`config.mk`:
```
export PLATFORM = asap7
export DESIGN_NAME = uart_rx
export DESIGN_NICKNAME = d
export VERILOG_FILES = /design/src/rtl/uart_rx.sv
export SDC_FILE = /design/constraint.sdc
export NUM_CORES = 1
export LEC_CHECK = 0
export BUFFER_PORTS_ARGS = -buffer_cell BUFx2_ASAP7_75t_R
export CELL_PAD_IN_SITES_DETAIL_PLACEMENT = 1
export CELL_PAD_IN_SITES_GLOBAL_PLACEMENT = 1
export CORE_UTILIZATION = 40
export CORNER = TC
export CTS_BUF_LIST = BUFx8_ASAP7_75t_R BUFx16f_ASAP7_75t_R
export CTS_CLUSTER_SIZE = 10
export DETAILED_ROUTE_END_ITERATION = 6
export GPL_TIMING_DRIVEN = 0
export PLACE_DENSITY_LB_ADDON = 0.1
export SLEW_MARGIN = 20
export SYNTH_ARGS = -nofsm -noshare
export SYNTH_HDL_FRONTEND = slang
export SYNTH_SLANG_ARGS = --single-unit
export TNS_END_PERCENT = 5
```
`constraint.sdc`:
```
# times in ps, capacitances in fF
create_clock -name CLK -period 665 [get_ports CLK]
set_clock_uncertainty 10 [all_clocks]
set_input_delay 33.25 -clock CLK [delete_from_list [all_inputs] [get_ports CLK]]
set_output_delay 33.25 -clock CLK [all_outputs]
set_load 0.5 [all_outputs]
```
`src/rtl/uart_rx.sv`:
```
// UART receiver: 2-flop synchronizer, oversampled bit timing, 3-sample majority vote,
// start/parity/stop checking and one-cycle result pulses.
module uart_rx #(
  parameter int DATA_WIDTH = 8,
  parameter int PRESCALE_W = 6
) (
  input  logic                  CLK,
  input  logic                  RST,
  input  logic                  RX_IN,
  input  logic                  PAR_EN,
  input  logic                  PAR_TYP,
  input  logic [PRESCALE_W-1:0] Prescale,
  output logic [DATA_WIDTH-1:0] P_DATA,
  output logic                  Data_Valid,
  output logic                  Par_Err,
  output logic                  Stp_Err
);

  localparam int BCW = (DATA_WIDTH > 1) ? $clog2(DATA_WIDTH) : 1;

  typedef enum logic [2:0] {
    S_IDLE,
    S_START,
    S_DATA,
    S_PARITY,
    S_STOP
  } state_t;

  state_t                r_state, w_next_state;
  logic                  r_sync1, r_sync2;
  logic [PRESCALE_W-1:0] r_prescale, r_edge_cnt;
  logic [BCW-1:0]        r_bit_cnt;
  logic [DATA_WIDTH-1:0] r_shift;
  logic                  r_samp_a, r_samp_b, r_bit_val;
  logic                  r_par_en, r_par_typ, r_bad;

  logic                  w_rx_s;
  logic [PRESCALE_W-1:0] w_half;
  logic                  w_at_s0, w_at_s1, w_at_vote, w_at_glitch, w_at_last;
  logic                  w_vote, w_exp_par, w_last_bit;
  logic                  w_deliver, w_par_fail, w_stp_fail;

  assign w_rx_s      = r_sync2;
  assign w_half      = r_prescale >> 1;
  assign w_at_s0     = (r_edge_cnt == w_half - PRESCALE_W'(2));
  assign w_at_s1     = (r_edge_cnt == w_half - PRESCALE_W'(1));
  assign w_at_vote   = (r_edge_cnt == w_half);
  assign w_at_glitch = (r_edge_cnt == w_half + PRESCALE_W'(1));
  assign w_at_last   = (r_edge_cnt == r_prescale - PRESCALE_W'(1));
  assign w_vote      = (r_samp_a & r_samp_b) | (r_samp_a & w_rx_s) | (r_samp_b & w_rx_s);
  assign w_exp_par   = (^r_shift) ^ r_par_typ;
  assign w_last_bit  = (r_bit_cnt == BCW'(DATA_WIDTH - 1));

  always_ff @(posedge CLK or posedge RST) begin
    if (RST) r_state <= S_IDLE;
    else     r_state <= w_next_state;
  end

  always_comb begin
    // NOTE: every output of this block is defaulted first so no path leaves one unassigned (no latch).
    w_next_state = r_state;
    w_deliver    = 1'b0;
    w_par_fail   = 1'b0;
    w_stp_fail   = 1'b0;
    unique case (r_state)
      S_IDLE:   if (!w_rx_s) w_next_state = S_START;
      S_START: begin
        // r_bit_val holds the start-bit vote from the previous cycle.
        if (w_at_glitch && r_bit_val) w_next_state = S_IDLE;
        else if (w_at_last)           w_next_state = S_DATA;
      end
      S_DATA:   if (w_at_last && w_last_bit) w_next_state = r_par_en ? S_PARITY : S_STOP;
      S_PARITY: if (w_at_last) begin
        w_next_state = S_STOP;
        w_par_fail   = (r_bit_val != w_exp_par);
      end
      S_STOP:   if (w_at_last) begin
        w_next_state = S_IDLE;
        w_stp_fail   = ~r_bit_val;
        w_deliver    = r_bit_val & ~r_bad;
      end
      default:  w_next_state = S_IDLE;
    endcase
  end

  // NOTE: sequential state uses non-blocking assignments so every flop sees pre-edge values.
  always_ff @(posedge CLK or posedge RST) begin
    if (RST) begin
      // NOTE: the shift register is a handful of flops, not a memory, so it is reset like the rest.
      r_sync1    <= 1'b1;
      r_sync2    <= 1'b1;
      r_prescale <= '0;
      r_edge_cnt <= '0;
      r_bit_cnt  <= '0;
      r_shift    <= '0;
      r_samp_a   <= 1'b1;
      r_samp_b   <= 1'b1;
      r_bit_val  <= 1'b1;
      r_par_en   <= 1'b0;
      r_par_typ  <= 1'b0;
      r_bad      <= 1'b0;
      P_DATA     <= '0;
      Data_Valid <= 1'b0;
      Par_Err    <= 1'b0;
      Stp_Err    <= 1'b0;
    end else begin
      r_sync1    <= RX_IN;
      r_sync2    <= r_sync1;
      Data_Valid <= w_deliver;
      Par_Err    <= w_par_fail;
      Stp_Err    <= w_stp_fail;
      if (w_deliver) P_DATA <= r_shift;

      if (r_state == S_IDLE) begin
        r_edge_cnt <= '0;
        r_bit_cnt  <= '0;
        if (!w_rx_s) begin
          r_prescale <= Prescale;
          r_par_en   <= PAR_EN;
          r_par_typ  <= PAR_TYP;
          r_bad      <= 1'b0;
        end
      end else begin
        r_edge_cnt <= w_at_last ? '0 : r_edge_cnt + PRESCALE_W'(1);
        if (w_at_s0) r_samp_a <= w_rx_s;
        if (w_at_s1) r_samp_b <= w_rx_s;
        if (w_at_vote) begin
          r_bit_val <= w_vote;
          if (r_state == S_DATA) r_shift <= {w_vote, r_shift[DATA_WIDTH-1:1]};
        end
        if (r_state == S_DATA && w_at_last)
          r_bit_cnt <= w_last_bit ? '0 : r_bit_cnt + BCW'(1);
        if (w_par_fail) r_bad <= 1'b1;
      end
    end
  end

endmodule

```
==> results by group, run 1 <==
Status
  – Status: finished clean

Final layout
  – Area growth from synthesis to layout: 19.4%
  – Fin nets: between 300 and 400
  – ANT cells: 0
  – Share of layout cells above drive strength 1: between 30 and 40%
  – Fillers: 680
  – Final design utilization: between 40% and 50%

Synthesis
  – Synth Warn #: 1
  – Share of the synthesized area in the top cell type: between 40% and 50%
  – Yosys reg bits: 45
  – Library cells used by synthesis: 35
  – Mapped cell area: between 40 and 50 µm²
  – Top cells by area in the synthesized netlist: DFFASRHQNx1 (41%), XNOR2x2 (7.4%), AND3x1 (5.9%)
  – Post-synthesis instance total: 289
  – Largest family of logic cells by synthesized area: simple AND/OR/NAND/NOR gates
  – Async SR Flop Fraction: 100%
  – Cell taking the most area after synthesis: DFFASRHQNx1
  – Adder-cell area share of the yosys netlist: 0.317%
  – Mapped Avg Cell Area: 0.143 µm²
  – Primary FF master, synth: DFFASRHQNx1
  – Post-synthesis xor/xnor area fraction: between 10% and 20%
  – Compound-cell area share of the yosys netlist: between 10% and 20%
  – Register area share after synthesis: 41.3%
  – Simple-gate portion of the synthesized area: 22.9%

Power
  – VDD IR-drop max: approximately 2100 µV
  – Clk pwr share: 16.2%
  – Seq pwr share: roughly a quarter
  – Switching Power: approximately 150 µW
  – Comb pwr share: a little under three fifths
  – Power Total: 359 µW
  – Leak pwr: roughly 0.037 µW
  – Pint: between 200 and 250 µW
  – Switching share of power: between 40% and 50%
  – Power Density: 7290 mW/mm²

STA
  – RSZ-0062 raised after global routing: false
  – Relative slew slack: 72.0%
  – Worst-Margin Slew: between 80 and 90 ps
  – Min Tclk post-route: approximately 370 ps
  – Fin. max-slew vios: 0
  – Final Hold Vio Count: 0
  – Fmax: 2730 MHz
  – Setup Viol. Count Final: 0
  – Worst setup margin: ~300 ps
  – Final Cycle Share: between 50 and 60%
  – Setup tns final: 0 ps

Detailed routing
  – Pre-Repair DR Iteration Count: 3
  – WL per Instance: 1.74 µm
  – Wl on M2: 334 µm
  – Post-DR vias/cell: approximately 6.2
  – DR DRC count: 0
  – Via Count: 2,799
  – M3 Wirelength: just under 400 µm
  – M4 Routed Length: between 40 and 50 µm
  – Final wirelength: 783 µm
  – Antenna-violating nets left: 0
  – DR iter-0 viols: 86

Placement
  – Pre-CTS setup slack: 294 ps
  – Post-DP HPWL: 591 µm
  – Routability cong.: about 0.53
  – I/O Buffers: 21

Die
  – Die ar.: around 150 µm²
  – IO Count: 22
  – Starting density of the core: about two fifths
  – Die Wd: 12.2 µm
  – Die height: approximately 12 µm
  – Area of the core: approximately 100 µm²
  – Row cnt: 37

Clock tree
  – Clock root buffer: BUFx8
  – CTS sink cnt: 45
  – Max Root-Sink Buffers: 2
  – H-tree depth: 2
  – Worst-path clk slew: around 19 ps
  – CTS tree: built
  – Cts bufs inserted: 5
  – Clock Latency Late Sink: 50 ps
  – Post-CTS setup buffers: 0

Global route
  – Global Route Usage Sum: 6.87%
  – Vias in the first global route: about 2,700
  – Largest net degree at the start of global routing: 17
  – GRT Residual Overflow: 0
  – First-pass GRT wire length: between 1 and 1.5 mm

Worst setup path
  – CP max FO: 10
  – Worst Setup End Kind: register
  – Worst endpoint required time: between 600 and 700 ps
  – Worst path arrival time: approximately 390 ps
  – CP startpoint kind: register
  – Crit Path Class: reg -> reg

Flow run
  – Max Cap Viol: 0

Worst hold path
  – Worst Hold Class: in -> async
-- registers in the layout, summed over array words and instances, names as in the netlist, 3 cells and up --
| signal | flops |
|---|---|
| P_DATA | 8 |
| r_shift | 8 |
| r_edge_cnt | 6 |
| r_prescale | 6 |
| r_bit_cnt | 3 |
| r_state | 3 |
-- synthesized netlist by cell type, types with 4 or more instances --
cell and instances:
XNOR2x1 5, OR4x1 5, AND4x1 4, AND3x1 28, XNOR2x2 19, OA211x2 7, INVx1 32, BUFx2 8
NAND2x1 15, XOR2x2 5, AND2x2 19, NOR2x1 6, OR3x1 8, DFFASRHQNx1 45, OR2x2 4, OA21x2 16
AO21x1 14, BUFx4f 4, AOI21x1 18, OR5x1 4
-- final timing paths --
kind	to	depth (start not counted)	from	slack, ps
max in group asynchronous	r_sync2$_DFF_PP1_	5	RST	531
max reg2reg	r_bad$_DFFE_PP0P_	6	r_prescale[1]$_DFFE_PP0P_	299
max	r_bad$_DFFE_PP0P_	6	r_prescale[1]$_DFFE_PP0P_	299
min in group CLK	r_sync1$_DFF_PP1_	3	RX_IN	7
min reg2reg	r_sync2$_DFF_PP1_	1	r_sync1$_DFF_PP1_	34
min	Par_Err$_DFF_PP0_	3	RST	2
-- cells in the final DEF, fill, tap and decap left out, types with 8 or more instances in the layout --
| cell | count |
|---|---|
| INVx1 | 31 |
| TIEHIx1 | 45 |
| AOI21x1 | 18 |
| OR3x1 | 8 |
| XNOR2x2 | 19 |
| AND2x2 | 19 |
| BUFx2 | 40 |
| AND3x1 | 28 |
| AO21x1 | 14 |
| OA21x2 | 16 |
| NAND2x1 | 15 |
| DFFASRHQNx1 | 45 |
-- logic make-up after synthesis --
| group | count (synthesis) |
|---|---|
| xor+xnor | 29 |
| simple gates | 101 |
| other cells | 1 |
| compound gates | 61 |
| fa+ha+maj | 1 |
| buf+inv | 51 |
| flops | 45 |
-- worst max-delay path, stage by stage, from the launching register on --
cell and delay [ps]:
DFFASRHQNx1 84, BUFx2 48, AND3x1 24, OR4x2 57, OR3x2 49, OR5x1 60, OAI21x1 12
-- per-stage QoR --
step | hold slack, ps | instances | instance area [µm²]
2_1_floorplan | 12.9 | 333 | 43.3
3_3_place_gp | 28.7 | 428 | 46.9
3_5_place_dp | 28.7 | 430 | 47.4
5_1_grt | 4.09 | 449 | 49.3
6_report | 2.14 | 449 | 49.3
4_1_cts | 3.12 | 449 | 49.3
-- timing repair --
item                                   CTS  global route
endpoints found under the hold margin   24             0
hold buffers                            11             0
gates resized for setup                  0             0
-- power by group through the flow --
stage	clock (µW)	combinational [µW]	sequential (µW)
5_1_grt	62.0	215	97.4
4_1_cts	59.4	205	96.2
3_5_place_dp	0	204	97.8
3_3_place_gp	0	201	97.6
6_report	58.2	205	96.0
2_1_floorplan	0	182	95.2
-- area by class of cell --
cell class / count / area, µm² / area share [%]
clock buffer: 5 / 0.875 / 1.77
sequential: 45 / 17.1 / 34.6
tie: 45 / 1.97 / 3.99
multi-input combinational: 192 / 21.0 / 42.6
inverter: 34 / 1.55 / 3.13
clock inverter: 3 / 0.262 / 0.532
buffer: 17 / 1.66 / 3.37
timing repair buffer: 34 / 2.77 / 5.61
tap: 74 / 2.16 / 4.37
-- layer usage --
metal  GRT usage (%)  share of wire [%]  vias up
M1                 -                  -     1084
M4              1.72                5.5       18
M2              16.5                 43     1595
M6                 0                  0        0
M7                 0                  0        -
M3              13.6                 49      102
M5              1.78                2.3        0
No activity file was read; power rests on OpenSTA's default activity.
==> inputs of run 2 (changes only) <==
Clock period 665 ps to 300 ps, I/O delays scaled along.
==> run 2 against run 1 <==
Effect of this change:
- largest power group unchanged
- wire length is 4.2% higher
- first-iteration DRC count increased by 8.1%
- design area is 4.6% higher
- the flow now finishes with violations (negative setup slack)
- setup slack worse by 340 ps
- fmax rose by 7.5%
- largest cell class unchanged
- clock power grew 110%
- worst hold slack improved by 6.3 ps
- non-clock buffer count grew 21
- sequential cell count unchanged
- sequential power is 120% higher
- highest routed layer unchanged
- register-to-register slack worse by 340 ps
==> results by group, run 2 (synthesized netlist as in run 1, its figures left out) <==
Global route
  – Global Route Usage Sum: 7.19% (+0.33 points)
  – GRT Residual Overflow: 0 (unchanged)
  – First-pass GRT wire length: 1.39 mm (+5.4%)
  – Vias in the first global route: 2,888 (+8.4%)
  – Largest net degree at the start of global routing: 18 (+1)

Detailed routing
  – DR iter-0 viols: 93 (+8.1%)
  – WL per Instance: 1.74 µm (-0.44%)
  – DR DRC count: 0 (unchanged)
  – Pre-Repair DR Iteration Count: 4 (+1)
  – Post-DR vias/cell: 6.11 (-2.0%)
  – Via Count: 2,871 (+2.6%)
  – Antenna-violating nets left: 0 (unchanged)
  – Final wirelength: 816 µm (+4.2%)

Power
  – Switching Power: 332 µW (+130%)
  – Seq pwr share: 25.0% (-1.7 points)
  – Comb pwr share: 60.0% (+2.9 points)
  – Leak pwr: 0.0400 µW (+8.7%)
  – Pint: 501 µW (+140%)
  – Clk pwr share: 14.9% (-1.3 points)
  – Power Density: 16,100 mW/mm² (+120%)
  – Switching share of power: 39.8% (-1.1 points)
  – VDD IR-drop max: 4490 µV (+120%)

Worst setup path
  – CP startpoint kind: register
  – Crit Path Class: reg -> reg
  – Worst Setup End Kind: register
  – Worst endpoint required time: 322 ps (-364 ps)
  – Worst path arrival time: 363 ps (-25 ps)
  – CP max FO: 6 (-4)

Die
  – Die height: 12.2 µm (unchanged)
  – Die Wd: 12.2 µm (unchanged)
  – Die ar.: 148 µm² (unchanged)
  – Starting density of the core: 41.0% (unchanged)
  – IO Count: 22 (unchanged)
  – Row cnt: 37 (unchanged)
  – Area of the core: 101 µm² (unchanged)

Final layout
  – Fin area: 51.6 µm² (+4.6%)
  – Largest regs: P_DATA: 8 flops, r_shift: 8 flops
  – Final design utilization: 51.2% (+2.3 points)
  – Final cell count without fillers: 470 (+4.7%)
  – Share of layout cells above drive strength 1: 40.2% (+3.6 points)
  – Area of the multi-input gates: 21.2 µm² (+0.83%)
  – ANT cells: 0 (unchanged)
  – Area growth from synthesis to layout: 24.9%
  – Fillers: 687 (+1.0%)
  – Most frequent cells in the layout: BUFx2 (47), DFFASRHQNx1 (45), TIEHIx1 (45), INVx1 (31), AND3x1 (28)
  – Most common cell after layout, fill and taps aside: BUFx2
  – Storage element area: 17.1 µm² (unchanged)
  – Fin nets: 406 (+5.5%)

Placement
  – Pre-CTS setup slack: -61.7 ps (-355 ps)
  – Routability cong.: 0.540 (+1.2%)
  – Dpl cell area: 47.4 µm² (about the same)
  – Placed Cells: 430 (unchanged)
  – I/O Buffers: 21 (unchanged)
  – Post-DP HPWL: 591 µm (about the same)

STA
  – Fin. max-slew vios: 0 (unchanged)
  – Worst setup margin: -40.7 ps (-339 ps)
  – Setup Viol. Count Final: 33 (+33)
  – Hold Slack: 8.49 ps (+6.35 ps)
  – Worst-Margin Slew: 93.5 ps (+4.03 ps)
  – Final Cycle Share: 114% (+58 points)
  – RSZ-0062 raised after global routing: true
  – Relative slew slack: 70.8% (-1.3 points)
  – Min Tclk post-route: 341 ps (-25.6 ps)
  – Fmax: 2940 MHz (+7.5%)
  – Final Hold Vio Count: 0 (unchanged)

Clock tree
  – CTS tree: built
  – Clock Latency Late Sink: 50 ps (about the same)
  – Cts bufs inserted: 5 (unchanged)
  – CTS sink cnt: 45 (unchanged)
  – Worst-path clk slew: 18 ps (about the same)
  – Max Root-Sink Buffers: 2 (unchanged)
  – H-tree depth: 2 (unchanged)
  – Clock root buffer: BUFx8

Flow run
  – Max Cap Viol: 0 (unchanged)

Worst hold path
  – Worst Hold Class: in -> reg

Status
  – Violated checks: negative setup slack
  – Status: finished with violations
[run 2: changes by cell type in the layout (fill, tap and decap cells not counted), sizes merged]
cell,change
BUF,+21
[run 2: cell type report]
cell class | count | area share (%)
plain buffers | 17 | 3.70
clock buffers | 5 | 1.69
clock inverters | 3 | 0.424
inverters | 34 | 3.02
multi-input cells | 192 | 41.1
flip-flops and latches | 45 | 33.0
well taps | 74 | 4.18
tie cells | 45 | 3.81
repair buffers | 55 | 9.04
[run 2: worst paths after layout]
path                                           start                 endpoint  slack [ps]  depth (start not counted)
max                        r_prescale[2]$_DFFE_PP0P_   r_state[0]$_DFFE_PP0P_         -41                          9
min                                            RX_IN        r_sync1$_DFF_PP1_           8                          4
max reg2reg                r_prescale[2]$_DFFE_PP0P_   r_state[0]$_DFFE_PP0P_         -41                          9
min reg2reg                        r_sync1$_DFF_PP1_        r_sync2$_DFF_PP1_          37                          1
max in group asynchronous                        RST        r_sync1$_DFF_PP1_         170                          7
min in group asynchronous                        RST  r_edge_cnt[0]$_DFF_PP0_           9                          5
[run 2: stage by stage]
step | power, µW | TNS, ps
after global routing | 867 | -1031
after floorplan | 615 | -424
after detailed placement | 668 | -1492
after global placement | 663 | -1420
after CTS | 835 | -708
final | 833 | -776
[run 2: what timing repair did]
item                                   CTS  global route
pin swaps                                6             5
endpoints found under the hold margin   22             0
hold buffers                            23             0
setup endpoints to repair               39            37
resized for setup                        8             3
setup buffers                            9             0
[run 2: layer usage]
layer  global-route usage (%)  vias to the layer above  wire length [µm]
M7                          0                        -                 0
M6                          0                        0                 0
M5                       1.83                        0                15
M4                       1.85                       17                40
M3                       14.7                       88               415
M2                       16.7                     1641               345
M1                          -                     1125                 -
[run 2: power by group through the flow]
| stage | Sequential (µW) | Combinational (µW) | Clock [µW] |
|---|---|---|---|
| after floorplan | 211 | 404 | 0 |
| after global placement | 216 | 447 | 0 |
| after detailed placement | 217 | 451 | 0 |
| after CTS | 209 | 499 | 127 |
| after global routing | 212 | 523 | 132 |
| final | 209 | 500 | 124 |
[run 2: worst max-delay path, stage by stage, from the launching register on]
cell,delay (ps)
DFFASRHQNx1,71
BUFx6f,29
BUFx6f,18
BUFx3,20
OR2x2,24
OA21x2,23
OR3x1,28
OR5x1,55
NAND3x1,23
AO21x1,20
==> inputs of run 3 (changes only) <==
Clock period 300 ps to 281 ps, I/O delays scaled along.
==> run 3 against run 2 <==
Effect of this change:
- the flow still finishes with violations (negative setup slack)
- setup slack got worse by 17 ps
- sequential power grew 7%
- combinational power grew 11%
- fmax rose by 0.58%
- highest routed layer unchanged
==> results by group, run 3 (synthesized netlist as in run 1, its figures left out) <==
Status
  – Status: finished with violations
  – Violated checks: negative setup slack

Die
  – Die height: 12.2 µm (unchanged)
  – Die Wd: 12.2 µm (unchanged)
  – IO Count: 22 (unchanged)
  – Starting density of the core: 41.0% (unchanged)
  – Row cnt: 37 (unchanged)
  – Die ar.: 148 µm² (unchanged)
  – Area of the core: 101 µm² (unchanged)

Power
  – Clk pwr share: 14.6% (-0.3 points)
  – Pint: 548 µW (+9.4%)
  – Power Density: 17,500 mW/mm² (+8.5%)
  – Seq pwr share: 24.5% (-0.5 points)
  – Switching Power: 361 µW (+8.8%)
  – Comb pwr share: 60.9% (+0.9 points)
  – Leak pwr: 0.0405 µW (+1.2%)
  – Switching share of power: 39.7% (-0.13 points)
  – VDD IR-drop max: 4990 µV (+11%)

Worst setup path
  – Worst R2R Start: r_prescale[2]$_DFFE_PP0P_
  – Worst Setup End Kind: register
  – Worst path arrival time: 360 ps (-3 ps)
  – CP startpoint kind: register
  – Crit Path Class: reg -> reg
  – Critical path origin: r_prescale[2]$_DFFE_PP0P_
  – Worst endpoint required time: 302 ps (-20 ps)
  – CP max FO: 6 (unchanged)

Clock tree
  – H-tree depth: 2 (unchanged)
  – Clock Latency Late Sink: 50 ps (about the same)
  – CTS tree: built
  – Clock root buffer: BUFx8
  – Cts bufs inserted: 5 (unchanged)
  – CTS sink cnt: 45 (unchanged)
  – Worst-path clk slew: 18 ps (about the same)
  – Max Root-Sink Buffers: 2 (unchanged)

Detailed routing
  – Pre-Repair DR Iteration Count: 4 (unchanged)
  – Post-DR vias/cell: 6.09 (-0.32%)
  – WL per Instance: 1.73 µm (-0.18%)
  – Antenna-violating nets left: 0 (unchanged)
  – Via Count: 2,874 (+0.10%)
  – Final wirelength: 818 µm (+0.25%)
  – DR DRC count: 0 (unchanged)
  – DR iter-0 viols: 128 (+38%)

STA
  – Final Hold Vio Count: 0 (unchanged)
  – Fin. max-slew vios: 0 (unchanged)
  – Setup Viol. Count Final: 33 (unchanged)
  – Relative slew slack: 70.8% (about the same)
  – Worst-Margin Slew: 93.5 ps (+0.0207 ps)
  – Worst setup margin: -57.7 ps (-17.0 ps)
  – Setup tns final: -1404 ps (-628 ps)
  – Min Tclk post-route: 339 ps (-1.97 ps)
  – Hold Slack: 7.54 ps (-0.950 ps)
  – Final Cycle Share: 121% (+7.0 points)
  – RSZ-0062 raised after global routing: true
  – Fmax: 2950 MHz (+0.58%)

Placement
  – I/O Buffers: 21 (unchanged)
  – Dpl cell area: 47.4 µm² (unchanged)
  – Routability cong.: 0.540 (unchanged)
  – Pre-CTS setup slack: -80.7 ps (-19.0 ps)
  – Post-DP HPWL: 591 µm (unchanged)

Final layout
  – Fin nets: 408 (+0.49%)
  – Largest regs: P_DATA: 8 flops, r_shift: 8 flops
  – Most common cell after layout, fill and taps aside: BUFx2
  – Share of layout cells above drive strength 1: 40.7% (+0.55 points)
  – Most frequent cells in the layout: BUFx2 (46), DFFASRHQNx1 (45), TIEHIx1 (45), INVx1 (31), AND3x1 (28)
  – ANT cells: 0 (unchanged)
  – Fin area: 51.9 µm² (+0.62%)
  – Area growth from synthesis to layout: 25.7%

Worst hold path
  – Worst Hold Class: in -> reg
  – Hold Startpoint: RX_IN

Flow run
  – Max Cap Viol: 0 (unchanged)

Global route
  – GRT Residual Overflow: 0 (unchanged)
  – First-pass GRT wire length: 1.38 mm (-0.36%)
  – Global Route Usage Sum: 7.16% (-0.033 points)
  – Largest net degree at the start of global routing: 18 (unchanged)
  – Vias in the first global route: 2,885 (-0.10%)
[run 3: layer usage]
metal | up-vias | track usage (%) | wire [µm]
M4 | 17 | 1.85 | 42
M2 | 1628 | 16.7 | 347
M1 | 1129 | - | -
M6 | 0 | 0 | 0
M3 | 100 | 14.6 | 411
M5 | 0 | 1.89 | 17
M7 | - | 0 | 0
[run 3: worst max-delay path: stages (launching register included)]
cell         delay, ps
DFFASRHQNx1         72
BUFx6f              29
XNOR2x1             24
AND3x1              20
OR4x2               56
OR3x2               41
OR5x1               53
OAI21x1             12
[run 3: stage by stage]
stage	power, µW	cells	util (%)
CTS	895	469	51.1
finish	909	472	51.5
global route	945	472	51.5
detailed placement	713	430	47.0
global placement	708	428	46.6
floorplan	657	333	-
[run 3: final timing paths]
path | to | slack (ps) | depth (start not counted)
setup / recovery | r_bad$_DFFE_PP0P_ | -58 | 7
hold / removal | r_sync1$_DFF_PP1_ | 8 | 4
setup reg to reg | r_bad$_DFFE_PP0P_ | -58 | 7
hold reg to reg | r_sync2$_DFF_PP1_ | 37 | 1
max in group asynchronous | r_sync1$_DFF_PP1_ | 187 | 6
min in group asynchronous | Data_Valid$_DFF_PP0_ | 8 | 5
[run 3: timing repair]
item | CTS | global route
endpoints found under the setup margin | 43 | 43
endpoints found under the hold margin | 22 | 0
hold buffers | 22 | 0
pin swaps | 6 | 7
setup buffers | 9 | 3
gates resized for setup | 12 | 3
[run 3: power by group through the flow]
| stage | Clock, µW | Sequential (µW) | Combinational (µW) |
|---|---|---|---|
| 4_1_cts | 136 | 223 | 536 |
| 3_3_place_gp | 0 | 231 | 477 |
| 3_5_place_dp | 0 | 232 | 482 |
| 6_report | 133 | 223 | 554 |
| 2_1_floorplan | 0 | 225 | 432 |
| 5_1_grt | 141 | 226 | 578 |
[run 3: layout make-up]
cell class	count	area [µm²]
Fill cell	683	48.9
Multi-Input combinational cell	192	21.3
Sequential cell	45	17.1
Timing Repair Buffer	57	4.88
Tap cell	74	2.16
Tie cell	45	1.97
Buffer	17	1.94
Inverter	34	1.57
Clock buffer	5	0.875
Clock inverter	3	0.219
